$ cat src/rtl/sort_pkg.sv
// Shared defaults and the streamer state encoding for the sorter, its
// result streamer and their benches.
package sort_pkg;

  localparam int unsigned SORT_WIDTH = 32;
  localparam int unsigned SORT_DEPTH = 16;

  typedef enum logic [1:0] {
    ST_IDLE   = 2'd0,
    ST_STREAM = 2'd1,
    ST_FIN    = 2'd2
  } stream_state_e;

endpackage

$ cat src/rtl/sort_result_streamer_if.sv
// Valid/ready word stream carrying the sorted result out of the streamer.
interface sort_result_streamer_if
  import sort_pkg::*;
#(
  parameter int unsigned WIDTH = SORT_WIDTH
);

  logic             m_valid;
  logic             m_ready;
  logic [WIDTH-1:0] m_data;
  logic             m_last;

  modport master (
    output m_valid,
    output m_data,
    output m_last,
    input  m_ready
  );

  modport slave (
    input  m_valid,
    input  m_data,
    input  m_last,
    output m_ready
  );

endinterface

$ cat src/rtl/sort_order_check.sv
// Flags a transferred word that is smaller (unsigned) than the word transferred
// just before it; the flag clears on each new capture and is otherwise sticky.
module sort_order_check #(
  parameter int unsigned WIDTH = 32
) (
  input  logic             clk,
  input  logic             rst_n,
  input  logic             clear,
  input  logic             xfer,
  input  logic             first,
  input  logic [WIDTH-1:0] word,
  output logic             order_err
);

  logic [WIDTH-1:0] prev_q, prev_d;
  logic             err_q, err_d;

  always_comb begin
    prev_d = prev_q;
    err_d  = err_q;
    if (clear) begin
      err_d = 1'b0;
    end else if (xfer) begin
      prev_d = word;
      if (!first && (word < prev_q)) begin
        err_d = 1'b1;
      end
    end
  end

  always_ff @(posedge clk or negedge rst_n) begin
    if (!rst_n) begin
      prev_q <= '0;
      err_q  <= 1'b0;
    end else begin
      prev_q <= prev_d;
      err_q  <= err_d;
    end
  end

  assign order_err = err_q;

endmodule

$ cat src/rtl/sort_result_streamer.sv
// Captures a completed sort result on the rising edge of done and streams it
// word by word over a valid/ready interface. Define SORT_CHECK_EN for order checking.
module sort_result_streamer
  import sort_pkg::*;
#(
  parameter int unsigned WIDTH = SORT_WIDTH,
  parameter int unsigned DEPTH = SORT_DEPTH
) (
  input  logic                  clk,
  input  logic                  rst_n,
  input  logic                  done,
  input  logic [WIDTH-1:0]      data_out [DEPTH],
  sort_result_streamer_if.master m,
  output logic                  busy,
  output logic                  stream_done,
  output logic                  overrun,
  output logic                  order_err
);

  localparam int unsigned     IDX_W    = (DEPTH > 1) ? $clog2(DEPTH) : 1;
  localparam logic [IDX_W-1:0] LAST_IDX = IDX_W'(DEPTH - 1);

  stream_state_e    state_q, state_d;
  logic [IDX_W-1:0] idx_q, idx_d;
  logic             done_d_q;
  logic             overrun_q, overrun_d;
  logic [WIDTH-1:0] word_buf_q [DEPTH];
  logic [WIDTH-1:0] word_buf_d [DEPTH];

  logic rise, capture, xfer, is_last;

  assign rise    = done && !done_d_q;
  assign capture = rise && (state_q == ST_IDLE);
  assign xfer    = m.m_valid && m.m_ready;
  assign is_last = (idx_q == LAST_IDX);

  always_comb begin
    state_d    = state_q;
    idx_d      = idx_q;
    // A new result arriving while the previous one is still streaming is dropped.
    overrun_d  = overrun_q || (rise && (state_q != ST_IDLE));
    word_buf_d = word_buf_q;
    case (state_q)
      ST_IDLE: begin
        if (capture) begin
          state_d    = ST_STREAM;
          idx_d      = '0;
          word_buf_d = data_out;
        end
      end
      ST_STREAM: begin
        if (xfer) begin
          if (is_last) state_d = ST_FIN;
          else         idx_d   = idx_q + 1'b1;
        end
      end
      ST_FIN:  state_d = ST_IDLE;
      default: state_d = ST_IDLE;
    endcase
  end

  always_ff @(posedge clk or negedge rst_n) begin
    if (!rst_n) begin
      state_q   <= ST_IDLE;
      idx_q     <= '0;
      done_d_q  <= 1'b0;
      overrun_q <= 1'b0;
    end else begin
      state_q   <= state_d;
      idx_q     <= idx_d;
      done_d_q  <= done;
      overrun_q <= overrun_d;
    end
  end

  // Buffer contents are irrelevant after reset, so it carries no reset.
  always_ff @(posedge clk) begin
    word_buf_q <= word_buf_d;
  end

  assign m.m_valid   = (state_q == ST_STREAM);
  assign m.m_data    = (state_q == ST_STREAM) ? word_buf_q[idx_q] : '0;
  assign m.m_last    = (state_q == ST_STREAM) && is_last;
  assign busy        = (state_q != ST_IDLE);
  assign stream_done = (state_q == ST_FIN);
  assign overrun     = overrun_q;

`ifdef SORT_CHECK_EN
  sort_order_check #(
    .WIDTH(WIDTH)
  ) u_order_check (
    .clk      (clk),
    .rst_n    (rst_n),
    .clear    (capture),
    .xfer     (xfer),
    .first    (idx_q == '0),
    .word     (m.m_data),
    .order_err(order_err)
  );
`else
  assign order_err = 1'b0;
`endif

endmodule
$ cat src/flat_wrapper.sv
// flat-port wrapper written by rule: the top's interface ports become plain ports
module sort_result_streamer_flat import sort_pkg::*;
#(
  parameter int unsigned WIDTH = SORT_WIDTH,
  parameter int unsigned DEPTH = SORT_DEPTH
)
  (clk, rst_n, done, data_out, busy, stream_done, overrun, order_err, m_m_valid, m_m_data, m_m_last, m_m_ready);
  sort_result_streamer_if #(.WIDTH(WIDTH)) m_i ();
  input  logic clk;
  input  logic rst_n;
  input  logic done;
  input  logic [WIDTH-1:0] data_out[DEPTH];
  output logic busy;
  output logic stream_done;
  output logic overrun;
  output logic order_err;
  output wire logic [$bits(m_i.m_valid)-1:0] m_m_valid;
  output wire logic [$bits(m_i.m_data)-1:0] m_m_data;
  output wire logic [$bits(m_i.m_last)-1:0] m_m_last;
  input wire logic [$bits(m_i.m_ready)-1:0] m_m_ready;
  assign m_m_valid = m_i.m_valid;
  assign m_m_data = m_i.m_data;
  assign m_m_last = m_i.m_last;
  assign m_i.m_ready = m_m_ready;
  sort_result_streamer #(.WIDTH(WIDTH), .DEPTH(DEPTH)) u_core (.clk(clk), .rst_n(rst_n), .done(done), .data_out(data_out), .m(m_i), .busy(busy), .stream_done(stream_done), .overrun(overrun), .order_err(order_err));
endmodule
$ cat config.mk
export PLATFORM = ihp-sg13g2
export DESIGN_NAME = sort_result_streamer_flat
export DESIGN_NICKNAME = d
export VERILOG_FILES = /design/src/rtl/sort_pkg.sv /design/src/rtl/sort_result_streamer_if.sv /design/src/rtl/sort_order_check.sv /design/src/rtl/sort_result_streamer.sv /design/src/flat_wrapper.sv
export SDC_FILE = /design/constraint.sdc
export NUM_CORES = 1
export LEC_CHECK = 0
export BUFFER_PORTS_ARGS = -buffer_cell sg13g2_buf_2
export CELL_PAD_IN_SITES_DETAIL_PLACEMENT = 1
export CELL_PAD_IN_SITES_GLOBAL_PLACEMENT = 2
export CORE_UTILIZATION = 40
export DETAILED_ROUTE_END_ITERATION = 10
export MAX_ROUTING_LAYER = Metal4
export PLACE_DENSITY = 0.9
export SLEW_MARGIN = 20
export SYNTH_ARGS = -nofsm -noshare
export SYNTH_HDL_FRONTEND = slang
export SYNTH_SLANG_ARGS = --single-unit
$ cat constraint.sdc
create_clock -name clk -period 1.25 [get_ports clk]
set_input_delay 0.0625 -clock clk [delete_from_list [all_inputs] [get_ports clk]]
set_output_delay 0.0625 -clock clk [all_outputs]
set_load 0.02 [all_outputs]
; Word-level counts from Yosys, hierarchy flattened
; Index checks and enable logic that the tools add are counted.
[totals]
register_bits = 520
input_bits = 516
out_inout_bits = 38
[classes]
add_sub_neg = 1
n_lt_le_gt_ge = 1
eq_ne = 7
mux = 12
n_bitwise = 1
reduce_logical = 13
[ops]
columns = op, n
row1 = 32-bit binary-select mux with 4-bit select, 1
row2 = 32-bit two-way mux, 3
row3 = 4-bit two-way mux, 3
row4 = 4-bit case mux with 2 select lines, 1
row5 = 2-bit two-way mux, 3
row6 = "2-bit != test, second input constant", 3
row7 = "5-bit >= comparator, second input constant", 1
row8 = 1-bit logical AND, 5
row9 = 4-bit inverter with 5-bit output, 1
row10 = "4-bit by 1-bit adder with 4-bit output, second input constant", 1
row11 = "4-bit == test, second input constant", 1
row12 = 2-bit case mux with 2 select lines, 1
row13 = 4-bit AND reduction, 1
row14 = 2-bit nonzero test, 2
row15 = 3-bit AND reduction, 1
row16 = "2-bit by 1-bit == test with 1-bit output, second input constant", 1
row17 = "2-bit == test, second input constant", 1
row18 = 2-bit logical NOT, 1
row19 = "2-bit by 1-bit != test with 1-bit output, second input constant", 1
row20 = 2-bit AND reduction, 1
row21 = 1-bit logical NOT, 1
row22 = 1-bit logical OR, 1

; Logic depth before layout (Yosys ltp)
; Gate-level depths: netlist (run 1).
[depth]
depth_word = 5
mapped_depth = 9
depth_no_buf = 4

; Worst setup path after synthesis (run 1)
; No wires, ideal clock.
[synth_timing]
path_kind = reg-to-reg
start = register u_core.state_q[1]
end = register u_core.word_buf_q[441] (netlist name)
arrival_ns = 0.990
required_ns = 1.128
slack_ns = 0.139
stages_incl_launch_ff = 10
n_path_buf = 6
period_less_slack_ns = 1.111
path_cell_list = dfrbpq_1 -> buf_8 -> or2_1 -> buf_4 -> nor2_2 -> buf_8 -> buf_16 -> buf_16 -> buf_16 -> mux2_1
[synth_via]
elab_chain_cells = 3
[synth_rtl]
columns = element, line
row1 = from (decl), sort_result_streamer.sv:23  ; stream_state_e state_q, state_d;
row2 = from (signal assigned), sort_result_streamer.sv:69  ; state_q <= state_d;
row3 = 2-bit logical NOT (*), "sort_result_streamer.sv:33, sort_result_streamer.sv:43"
row4 = 1-bit logical AND, sort_result_streamer.sv:33  ; assign capture = rise && (state_q == ST_IDLE);
row5 = 2-bit AND reduction (no source line) (*), n/a
row6 = to (signal assigned), sort_result_streamer.sv:78  ; word_buf_q <= word_buf_d;
row7 = to (decl), sort_result_streamer.sv:27  ; logic [WIDTH-1:0] word_buf_q [DEPTH];
; Mark *: on every way between the ends. The rest lies on a longest branch, timed or not.
; A chain may end at the register's enable or synchronous reset.

; Worst setup path after layout (run 1)
[layout_timing]
start = register u_core.idx_q[0]
end = output port m_m_data[6]
[layout_via]
elab_chain_cells = 5
[layout_rtl]
columns = element, line
row1 = from (decl), sort_result_streamer.sv:24  ; logic [IDX_W-1:0] idx_q, idx_d;
row2 = from (signal assigned), sort_result_streamer.sv:70  ; idx_q <= idx_d;
row3 = 4-bit inverter with 5-bit output (implied by the code), sort_result_streamer.sv:82  ; assign m.m_data = (state_q == ST_STREAM) ? word_buf_q[idx_q] : '0;
row4 = 32-bit binary-select mux with 4-bit select, sort_result_streamer.sv:82
row5 = 32-bit two-way mux (implied by the code) (2 in a row), sort_result_streamer.sv:82
row6 = 32-bit two-way mux, sort_result_streamer.sv:82
row7 = to (decl), flat_wrapper.sv:18  ; output wire logic [$bits(m_i.m_data)-1:0] m_m_data;
; No other way between the ends. The select of a mux whose other input is x is not followed.

==> out/summary.txt, run 1 <==
Final Max Tran Viols - 0
grt Metal3 use - 20.3%
Post-Syn Area - 44700 um^2
Clk network pwr share - 20.8%
status - complete, but fails checks
DIE AREA - 136000 um^2
Yosys reg bits - 520
Port Buffers - 552
combinational power share - 33.4%
FILL cells - 6246
fin crit share - 143%
Int Power - 61.2 mW
final hold violation count - 0
hpwl dp - 93600 um
vias per cell - 6.04
fraction of layout cells with a size suffix above 1 - 25.4%
CP required - 1190 ps
IO Pins - 554
Synth Flop Type - dfrbpq_1
multi-input logic area - 16400 um^2
initial antenna violation count - 0
Leakage - 2950 nW
critical path's slowest cell - nand4_1
Starting DRT DRC Count - 1581
Final Setup Violations - 36
routability cong. - 0.775
routing usage on Metal4 - 1.51%
grt Metal2 use - 39.0%
TritonCTS clock tree - done
Hold Crit Class - in -> reg
final setup margin - -539 ps
slew of the pin with the lowest slew margin - 340 ps
post-synth cell types - 26
crit path launch type - register
Worst VDD drop - 17.4 mV
MaxCap Viol Count - 0
failing checks - max-fanout violations, negative setup slack
Nets - 4118
Max clock buf depth - 3
crit-path cells - buf_8 -> buf_16 -> buf_16 -> buf_16 -> buf_8 -> nand2b_1 -> nand3_1 -> nand4_1 -> o21ai_1 -> buf_2
remaining antenna violation count after routing - 0
Slew Limit Headroom - 86.4%
n_diodes - 0
Synth area leader - dfrbpq_1
max-fanout violation count - 1
net switching power - 21.2 mW
Core Util, Final - 62.8%
via count - 21800
critical path class - reg -> out
Syn Inst Count - 1756
H-tree levels - 4
Total Routing Usage GR - 20.3%
first-pass GRT wire length - 220000 um
achievable clock frequency - 559 MHz
site row count - 88
largest net degree at the start of global routing - 17
Clk pin slew, worst setup/hold paths - 30 ps
Clk Latency, worst-skew pair - 340 ps
Layout area overhead - 55.9%
fin crit period - 1790 ps
Mean Syn Cell Area - 25.4 um^2
sequential share of power - 45.8%
layer with the highest usage - Metal2
CP max FO - 7
aggregate global routing overflow - 0
Critical Path Most Common Cell - buf_16
Sw Ratio - 25.7%
drt first pass iters - 5
vias in the first global route - 23100
pre-CTS WS - -312 ps
die height - 369 um
WL per Instance - 43.8 um
Clock Sinks - 520
post-route DRC violation count - 0
register area share after synthesis - 57.0%
register area - 25500 um^2
core area - 111000 um^2
Initial Utilization - 40.3%
pwr dens - 1180 nW/um^2
Yosys top cell area share - 57.0%
arrival time worst endpoint - 1730 ps
CTS Buf Count - 82
CTS Root Cell - buf_16
DIE WIDTH - 369 um
most frequent cell after synthesis - dfrbpq_1
Max stage delay on crit path - 320 ps
Crit. End Element - primary output
Setup Skew - 8.86 ps
yosys warns - 1
RSZ-0062 raised after global routing - yes
Tap Count - 0
final WL - 158000 um
Post-synth top cells - dfrbpq_1, mux2_1, nand2_1, nand2b_1, nand3_1
Area contributors post-synth - dfrbpq_1, mux2_1, mux4_1
## worst max-delay path: cells and delay by family, from the launching register on
kind	cells	cell delay [ps]
and+or+nand+nor	3	460
DFF	1	210
AOI/OAI and AO/OA	1	160
buffers and inverters	6	560
## state kept, by name (all words and copies together) (netlist names)
| signal | count |
|---|---|
| u_core.done_d_q | 1 |
| u_core.idx_q | 4 |
| u_core.word_buf_q | 512 |
| u_core.overrun | 1 |
| u_core.state_q | 2 |
## stage by stage
step	cells	cell area [um^2]	setup TNS (ps)	total power, mW	hold WS, ps
floorplan	2267	48400	0	49.9	94.7
global placement	2957	54600	-4630	58.3	163
detailed placement	2961	54600	-7140	59.1	168
CTS	3595	68800	-15930	79.2	136
global route	3615	69700	-21200	85.3	164
finish	3615	69700	-14790	82.4	224
## path summary, 6_finish.rpt
path                                      start                end  slack (ps)  cells past startpoint
min in group asynchronous                 rst_n    u_core.done_d_q         410                      2
max in group asynchronous                 rst_n    u_core.idx_q[1]         810                      2
worst max register to register  u_core.idx_q[0]  u_core.state_q[0]         -90                     11
worst min-delay path                       done    u_core.done_d_q         220                      2
worst min register to register   u_core.overrun     u_core.overrun         310                      1
worst max-delay path            u_core.idx_q[0]        m_m_data[6]        -540                     10
## power groups by stage
| stage | logic [mW] | clock network, mW | registers, mW |
|---|---|---|---|
| finish | 27.6 | 17.1 | 37.8 |
| global route | 29.3 | 17.8 | 38.3 |
| global placement | 21.5 | 0 | 36.8 |
| floorplan | 14.2 | 0 | 35.7 |
| CTS | 25.3 | 16.8 | 37.1 |
| detailed placement | 21.9 | 0 | 37.2 |
## area by class of cell
type	count	area share, %
Clock buffer	97	6.32
Sequential cell	520	36.6
Multi-Input combinational cell	1092	23.5
Timing Repair Buffer	1389	28.2
Inverter	4	0.0339
Tie cell	513	5.35
## layout by cell type, fill, tap and decap left out, types with 32 or more instances in the layout
cell           netlist  routed
a22oi_1             32      32
buf_1                6      75
buf_16              26     145
buf_2               44     609
buf_4               24      39
buf_8               38     103
dfrbpq_1           520     515
dlygate4sd3_1        0     515
mux2_1             514     510
mux4_1              64      64
nand2_1            132     127
nand2b_1           132     131
nand3_1            128     128
nand4_1             34      34
o21ai_1             34      34
tiehi                1     512
## cells by family after synthesis
kind of cell / after synthesis / share of synthesized area [%]
compound gates: 71 / 1.57
simple gates: 443 / 8.60
flops: 520 / 57.0
other cells: 2 / 0.0325
mux: 578 / 26.3
buf+inv: 142 / 6.47
## timing repair
item,in CTS,in global routing
setup endpoints to repair,70,209
setup buffers,24,26
hold endpoints to repair,522,0
resized for setup,128,86
pin swaps,80,72
hold buffers,515,0
## layer usage
layer | vias to the layer above | wire [um]
Metal5 | - | 0
Metal4 | 0 | 9270
Metal3 | 896 | 61300
Metal2 | 10900 | 87800
Metal1 | 10000 | -
No activity file was read; power rests on OpenSTA's default activity.
==> inputs of run 2 (changes only) <==
--- a/config.mk
+++ b/config.mk
@@ -8,7 +8,9 @@
 export BUFFER_PORTS_ARGS = -buffer_cell sg13g2_buf_2
 export CELL_PAD_IN_SITES_DETAIL_PLACEMENT = 1
 export CELL_PAD_IN_SITES_GLOBAL_PLACEMENT = 2
+export CORE_MARGIN = 35
 export CORE_UTILIZATION = 40
+export CTS_BUF_LIST = sg13g2_buf_16
 export DETAILED_ROUTE_END_ITERATION = 10
 export MAX_ROUTING_LAYER = Metal4
 export PLACE_DENSITY = 0.9
==> out/summary.txt, run 2 (synthesis results as in run 1) <==
via count - 21200 (-2.7%)
reg-to-reg endpoint - u_core.word_buf_q[23]
crit path launch type - register
CP max FO - 8 (+1)
Slew Limit Headroom - 87.8% (+1.4 points)
CTS Root Cell - buf_16
Starting DRT DRC Count - 1552 (-1.8%)
hpwl dp - 103000 um (+9.5%)
site row count - 87 (-1.1%)
Port Buffers - 552 (unchanged)
vias in the first global route - 23000 (-0.14%)
Critical Path Most Common Cell - buf_8
Setup Skew - 20.6 ps (+11.8 ps)
Crit. End Element - primary output
fin crit period - 1840 ps (+45.9 ps)
status - complete, but fails checks
aggregate global routing overflow - 0 (unchanged)
max-fanout violation count - 1 (unchanged)
Hold Crit Class - in -> reg
WL per Instance - 45.6 um (+4.1%)
fin crit share - 147% (+3.7 points)
WP buf/inv - 6 (unchanged)
achievable clock frequency - 545 MHz (-2.5%)
Clk pin slew, worst setup/hold paths - 30 ps (about the same)
Biggest register - u_core.word_buf_q
Crit. Startpoint - u_core.idx_q[0]
cell count along the critical path - 10 (unchanged)
Tap Count - 0 (unchanged)
worst r2r path cells - 7 (-4)
slew of the pin with the lowest slew margin - 305 ps (-35.2 ps)
Total Routing Usage GR - 17.2% (-3.1 points)
CP required - 1190 ps (about the same)
IO Pins - 554 (unchanged)
placed insts - 2959 (-0.068%)
arrival time worst endpoint - 1770 ps (+40 ps)
Final Setup Violations - 34 (-5.6%)
FF-to-FF Start - u_core.state_q[0]
pwr dens - 1180 nW/um^2 (-0.11%)
non-filler cells, final - 3609 (-0.17%)
Max stage delay on crit path - 260 ps (-60 ps)
Power Total - 82.1 mW (-0.37%)
remaining antenna violation count after routing - 0 (unchanged)
MaxCap Viol Count - 0 (unchanged)
final hold violation count - 0 (unchanged)
DIE AREA - 163000 um^2 (+20%)
largest net degree at the start of global routing - 17 (unchanged)
biggest regs - u_core.word_buf_q: 512 flops, u_core.idx_q: 4 flops, u_core.state_q: 2 flops
Final Max Tran Viols - 0 (unchanged)
Worst VDD drop - 36.6 mV (+110%)
critical path's slowest cell - o21ai_1
crit-path cells - buf_8 -> buf_1 -> buf_8 -> buf_8 -> buf_8 -> nand2b_1 -> nand3_1 -> nand4_1 -> o21ai_1 -> buf_2
final setup margin - -585 ps (-45.9 ps)
Setup crit end - m_m_data[1]
RSZ-0062 raised after global routing - yes
Layout area overhead - 55.5%
failing checks - max-fanout violations, negative setup slack
R2R Setup Slk - -10 ps (+80 ps)
routability cong. - 0.767 (-1.1%)
CP top delay family - buffers and inverters
Max clock buf depth - 3 (unchanged)
final WL - 165000 um (+4.0%)
critical path class - reg -> out
post-route DRC violation count - 0 (unchanged)
core area - 110000 um^2 (-0.99%)
Clk Latency, worst-skew pair - 360 ps (+20 ps)
vias per cell - 5.88 (-2.6%)
TritonCTS clock tree - done
CTS Buf Count - 82 (unchanged)
DIE WIDTH - 404 um (+9.5%)
fraction of layout cells with a size suffix above 1 - 24.9% (-0.49 points)
Nets - 4105 (-0.32%)
drt first pass iters - 6 (+1)
most frequent cells in the layout - buf_2, dfrbpq_1, dlygate4sd3_1, mux2_1, tiehi
H-tree levels - 4 (unchanged)
commonest non-fill, non-tap cell in the layout - buf_2
Clock Sinks - 520 (unchanged)
Leakage - 2890 nW (-2.0%)
die height - 404 um (+9.5%)
number of flip-flops in the largest register - 512 (unchanged)
first-pass GRT wire length - 223000 um (+1.3%)
initial antenna violation count - 7 (+7)
Initial Utilization - 40.7% (+0.40 points)
[run 2: cell types whose count changed in the layout (fill, tap and decap cells not counted), sizes merged]
| cell | previous run | this run |
|---|---|---|
| buf | 971 | 958 |
| antennanp | 0 | 7 |
[run 2: worst register-to-register path, stage delays in order (launching register included)]
cell      delay [ps]
dfrbpq_1         200
or2_1            140
nor2_2           110
buf_8            100
buf_8             90
buf_8             90
buf_2            150
mux2_1           240
[run 2: timing repair]
item	4_1_cts	5_1_grt
gates resized for setup	35	136
pin swaps	32	95
hold buffers	515	0
setup buffers	9	27
hold endpoints to repair	525	0
cloned	0	0
endpoints found under the setup margin	58	130
[run 2: power by group]
| part | total (mW) | internal, mW | switching (mW) |
|---|---|---|---|
| sequential | 37.7 | 33.8 | 3.86 |
| clock | 17.1 | 11.3 | 5.86 |
| combinational | 27.3 | 16.1 | 11.2 |
[run 2: per-stage QoR]
step | instance area, um^2 | hold slack [ps] | worst slack [ps] | setup TNS (ps) | utilization (%)
floorplan | 48400 | 94.7 | 139 | 0 | -
global placement | 54800 | 186 | -457 | -3860 | 49.8
detailed placement | 54800 | 187 | -460 | -5080 | 49.8
CTS | 68000 | 172 | -704 | -19290 | 61.9
global route | 69500 | 144 | -789 | -21100 | 63.2
finish | 69500 | 225 | -585 | -15290 | 63.2
[run 2: metal layers]
metal	vias up	track usage, %	wire (um)
Metal5	-	-	0
Metal4	0	1.33	8710
Metal3	731	17.8	64100
Metal1	9993	-	-
Metal2	10500	32.3	91800
[run 2: worst min-delay path by stage]
stage	startpoint	end	slack [ps]	cells past startpoint
2_1_floorplan	done	u_core.done_d_q	90	0
3_3_place_gp	done	u_core.done_d_q	190	1
3_5_place_dp	done	u_core.done_d_q	190	1
4_1_cts	done	u_core.done_d_q	170	2
5_1_grt	data_out[240]	u_core.word_buf_q[240]	140	3
6_report	done	u_core.done_d_q	220	2
[run 2: final cells by class]
cell class	count	area, um^2
inverters	4	23.6
tie cells	513	3720
clock buffers	97	4400
diodes	7	38.1
multi-input cells	1092	16400
flip-flops and latches	520	25500
fillers	6198	40400
repair buffers	1376	19500
==> inputs of run 3 (changes only) <==
--- a/config.mk
+++ b/config.mk
@@ -12,6 +12,7 @@
 export CORE_UTILIZATION = 40
 export CTS_BUF_LIST = sg13g2_buf_16
 export DETAILED_ROUTE_END_ITERATION = 10
+export GPL_TIMING_DRIVEN = 0
 export MAX_ROUTING_LAYER = Metal4
 export PLACE_DENSITY = 0.9
 export SLEW_MARGIN = 20
==> out/summary.txt, run 3 (synthesis results as in run 1) <==
max-fanout violation count - 1 (unchanged)
Core Util, Final - 63.7% (+0.51 points)
remaining antenna violation count after routing - 0 (unchanged)
Leakage - 2890 nW (about the same)
Total Routing Usage GR - 19.3% (+2.0 points)
Crit. End Element - primary output
Hold Crit Class - in -> reg
Biggest register - u_core.word_buf_q
Port Buffers - 552 (unchanged)
routability cong. - 0.754 (-1.6%)
MaxCap Viol Count - 0 (unchanged)
Clk Latency, worst-skew pair - 340 ps (-20 ps)
vias per cell - 6.06 (+3.0%)
final WL - 182000 um (+10%)
final hold violation count - 0 (unchanged)
placed insts - 2935 (-0.81%)
Final Setup Violations - 278 (+720%)
status - complete, but fails checks
Nets - 4084 (-0.51%)
pre-CTS WS - -1330 ps (-870 ps)
Clk pin slew, worst setup/hold paths - 30 ps (about the same)
biggest regs - u_core.word_buf_q: 512 flops, u_core.idx_q: 4 flops, u_core.state_q: 2 flops
fraction of layout cells with a size suffix above 1 - 26.5% (+1.6 points)
Power Total - 82.5 mW (+0.42%)
first-pass GRT wire length - 243000 um (+9.1%)
largest net degree at the start of global routing - 17 (unchanged)
DIE WIDTH - 404 um (unchanged)
non-filler cells, final - 3587 (-0.61%)
via count - 21700 (+2.4%)
Max clock buf depth - 3 (unchanged)
final setup margin - -746 ps (-161 ps)
failing checks - max-fanout violations, negative setup slack
Initial Utilization - 40.7% (unchanged)
DIE AREA - 163000 um^2 (unchanged)
fin crit period - 2000 ps (+161 ps)
Slew Limit Headroom - 80.3% (-7.6 points)
Starting DRT DRC Count - 1769 (+14%)
hpwl dp - 127000 um (+24%)
TritonCTS clock tree - done
number of flip-flops in the largest register - 512 (unchanged)
achievable clock frequency - 501 MHz (-8.1%)
Clock Sinks - 520 (unchanged)
WL per Instance - 50.6 um (+11%)
aggregate global routing overflow - 0 (unchanged)
Placement Cell Area - 54200 um^2 (-0.95%)
worst hold slack - 246 ps (+21.1 ps)
crit path launch type - register
core area - 110000 um^2 (unchanged)
RSZ-0062 raised after global routing - yes
Routed Metal4 length - 8780 um (+0.84%)
vias in the first global route - 23100 (+0.40%)
Final Max Tran Viols - 0 (unchanged)
fin crit share - 160% (+13 points)
H-tree levels - 4 (unchanged)
die height - 404 um (unchanged)
initial antenna violation count - 6 (-1)
CTS Buf Count - 82 (unchanged)
most frequent cells in the layout - buf_2, dfrbpq_1, dlygate4sd3_1, mux2_1, tiehi
post-route DRC violation count - 0 (unchanged)
Layout area overhead - 56.7%
Tap Count - 0 (unchanged)
pwr dens - 1180 nW/um^2 (-0.37%)
drt first pass iters - 5 (-1)
arrival time worst endpoint - 1930 ps (+160 ps)
Design Area, Final - 70000 um^2 (+0.80%)
CP max FO - 6 (-2)
CP required - 1190 ps (about the same)
critical path class - reg -> out
commonest non-fill, non-tap cell in the layout - buf_2
Metal3 wire length - 72900 um (+14%)
Metal2 wire length - 99900 um (+8.8%)
setup tns final - -28880 ps (-13580 ps)
CTS Root Cell - buf_16
Setup Skew - 10.8 ps (-9.88 ps)
site row count - 87 (unchanged)
IO Pins - 554 (unchanged)
Worst VDD drop - 28.1 mV (-23%)
slew of the pin with the lowest slew margin - 495 ps (+190 ps)
## run 3: cell count changes in the layout (fill, tap and decap cells not counted), sizes merged
cell	delta
buf	-21
antennanp	-1
## run 3: cell type report
| type | count | area [um^2] |
|---|---|---|
| Fill cell | 6125 | 39800 |
| Timing Repair Buffer | 1222 | 16600 |
| Tie cell | 513 | 3720 |
| Antenna cell | 6 | 32.7 |
| Multi-Input combinational cell | 1092 | 16400 |
| Inverter | 4 | 23.6 |
| Sequential cell | 520 | 25500 |
| Clock buffer | 97 | 4400 |
| Buffer | 133 | 3300 |
## run 3: final timing paths
check	from	endpoint	slack, ps	cells past startpoint
max	u_core.idx_q[0]	m_m_data[11]	-750	10
min	done	u_core.done_d_q	250	2
max reg2reg	u_core.state_q[1]	u_core.word_buf_q[422]	-130	9
min reg2reg	u_core.overrun	u_core.overrun	290	1
max in group asynchronous	rst_n	u_core.done_d_q	830	2
min in group asynchronous	rst_n	u_core.state_q[0]	400	2
## run 3: what timing repair did
item | 4_1_cts | 5_1_grt
pin swaps | 80 | 56
hold buffers | 515 | 0
gates cloned | 0 | 0
setup buffers | 33 | 7
gates resized for setup | 382 | 37
endpoints found under the hold margin | 526 | 0
setup endpoints to repair | 457 | 423
## run 3: power by group
group          internal [mW]  total [mW]  switching, mW
Sequential              33.8        37.4           3.63
Clock                   11.3        17.0           5.74
Combinational           15.2        28.0           12.8
Total                   60.3        82.5           22.1
## run 3: routing by layer
layer   global-route usage, %  share of wire (%)  vias to the layer above
Metal1                      -                  -                     9961
Metal5                      -                  0                        -
Metal3                   20.4                 40                      823
Metal4                   1.29                4.8                        0
Metal2                   35.8                 55                    11000
## run 3: critical path, stage by stage, from the launching register on
cell and delay, ps:
dfrbpq_2 210, buf_8 90, buf_16 80, buf_16 70, buf_16 80, buf_1 80, nand2b_1 90, nand3_1 70
nand4_1 430, o21ai_1 230, buf_2 170
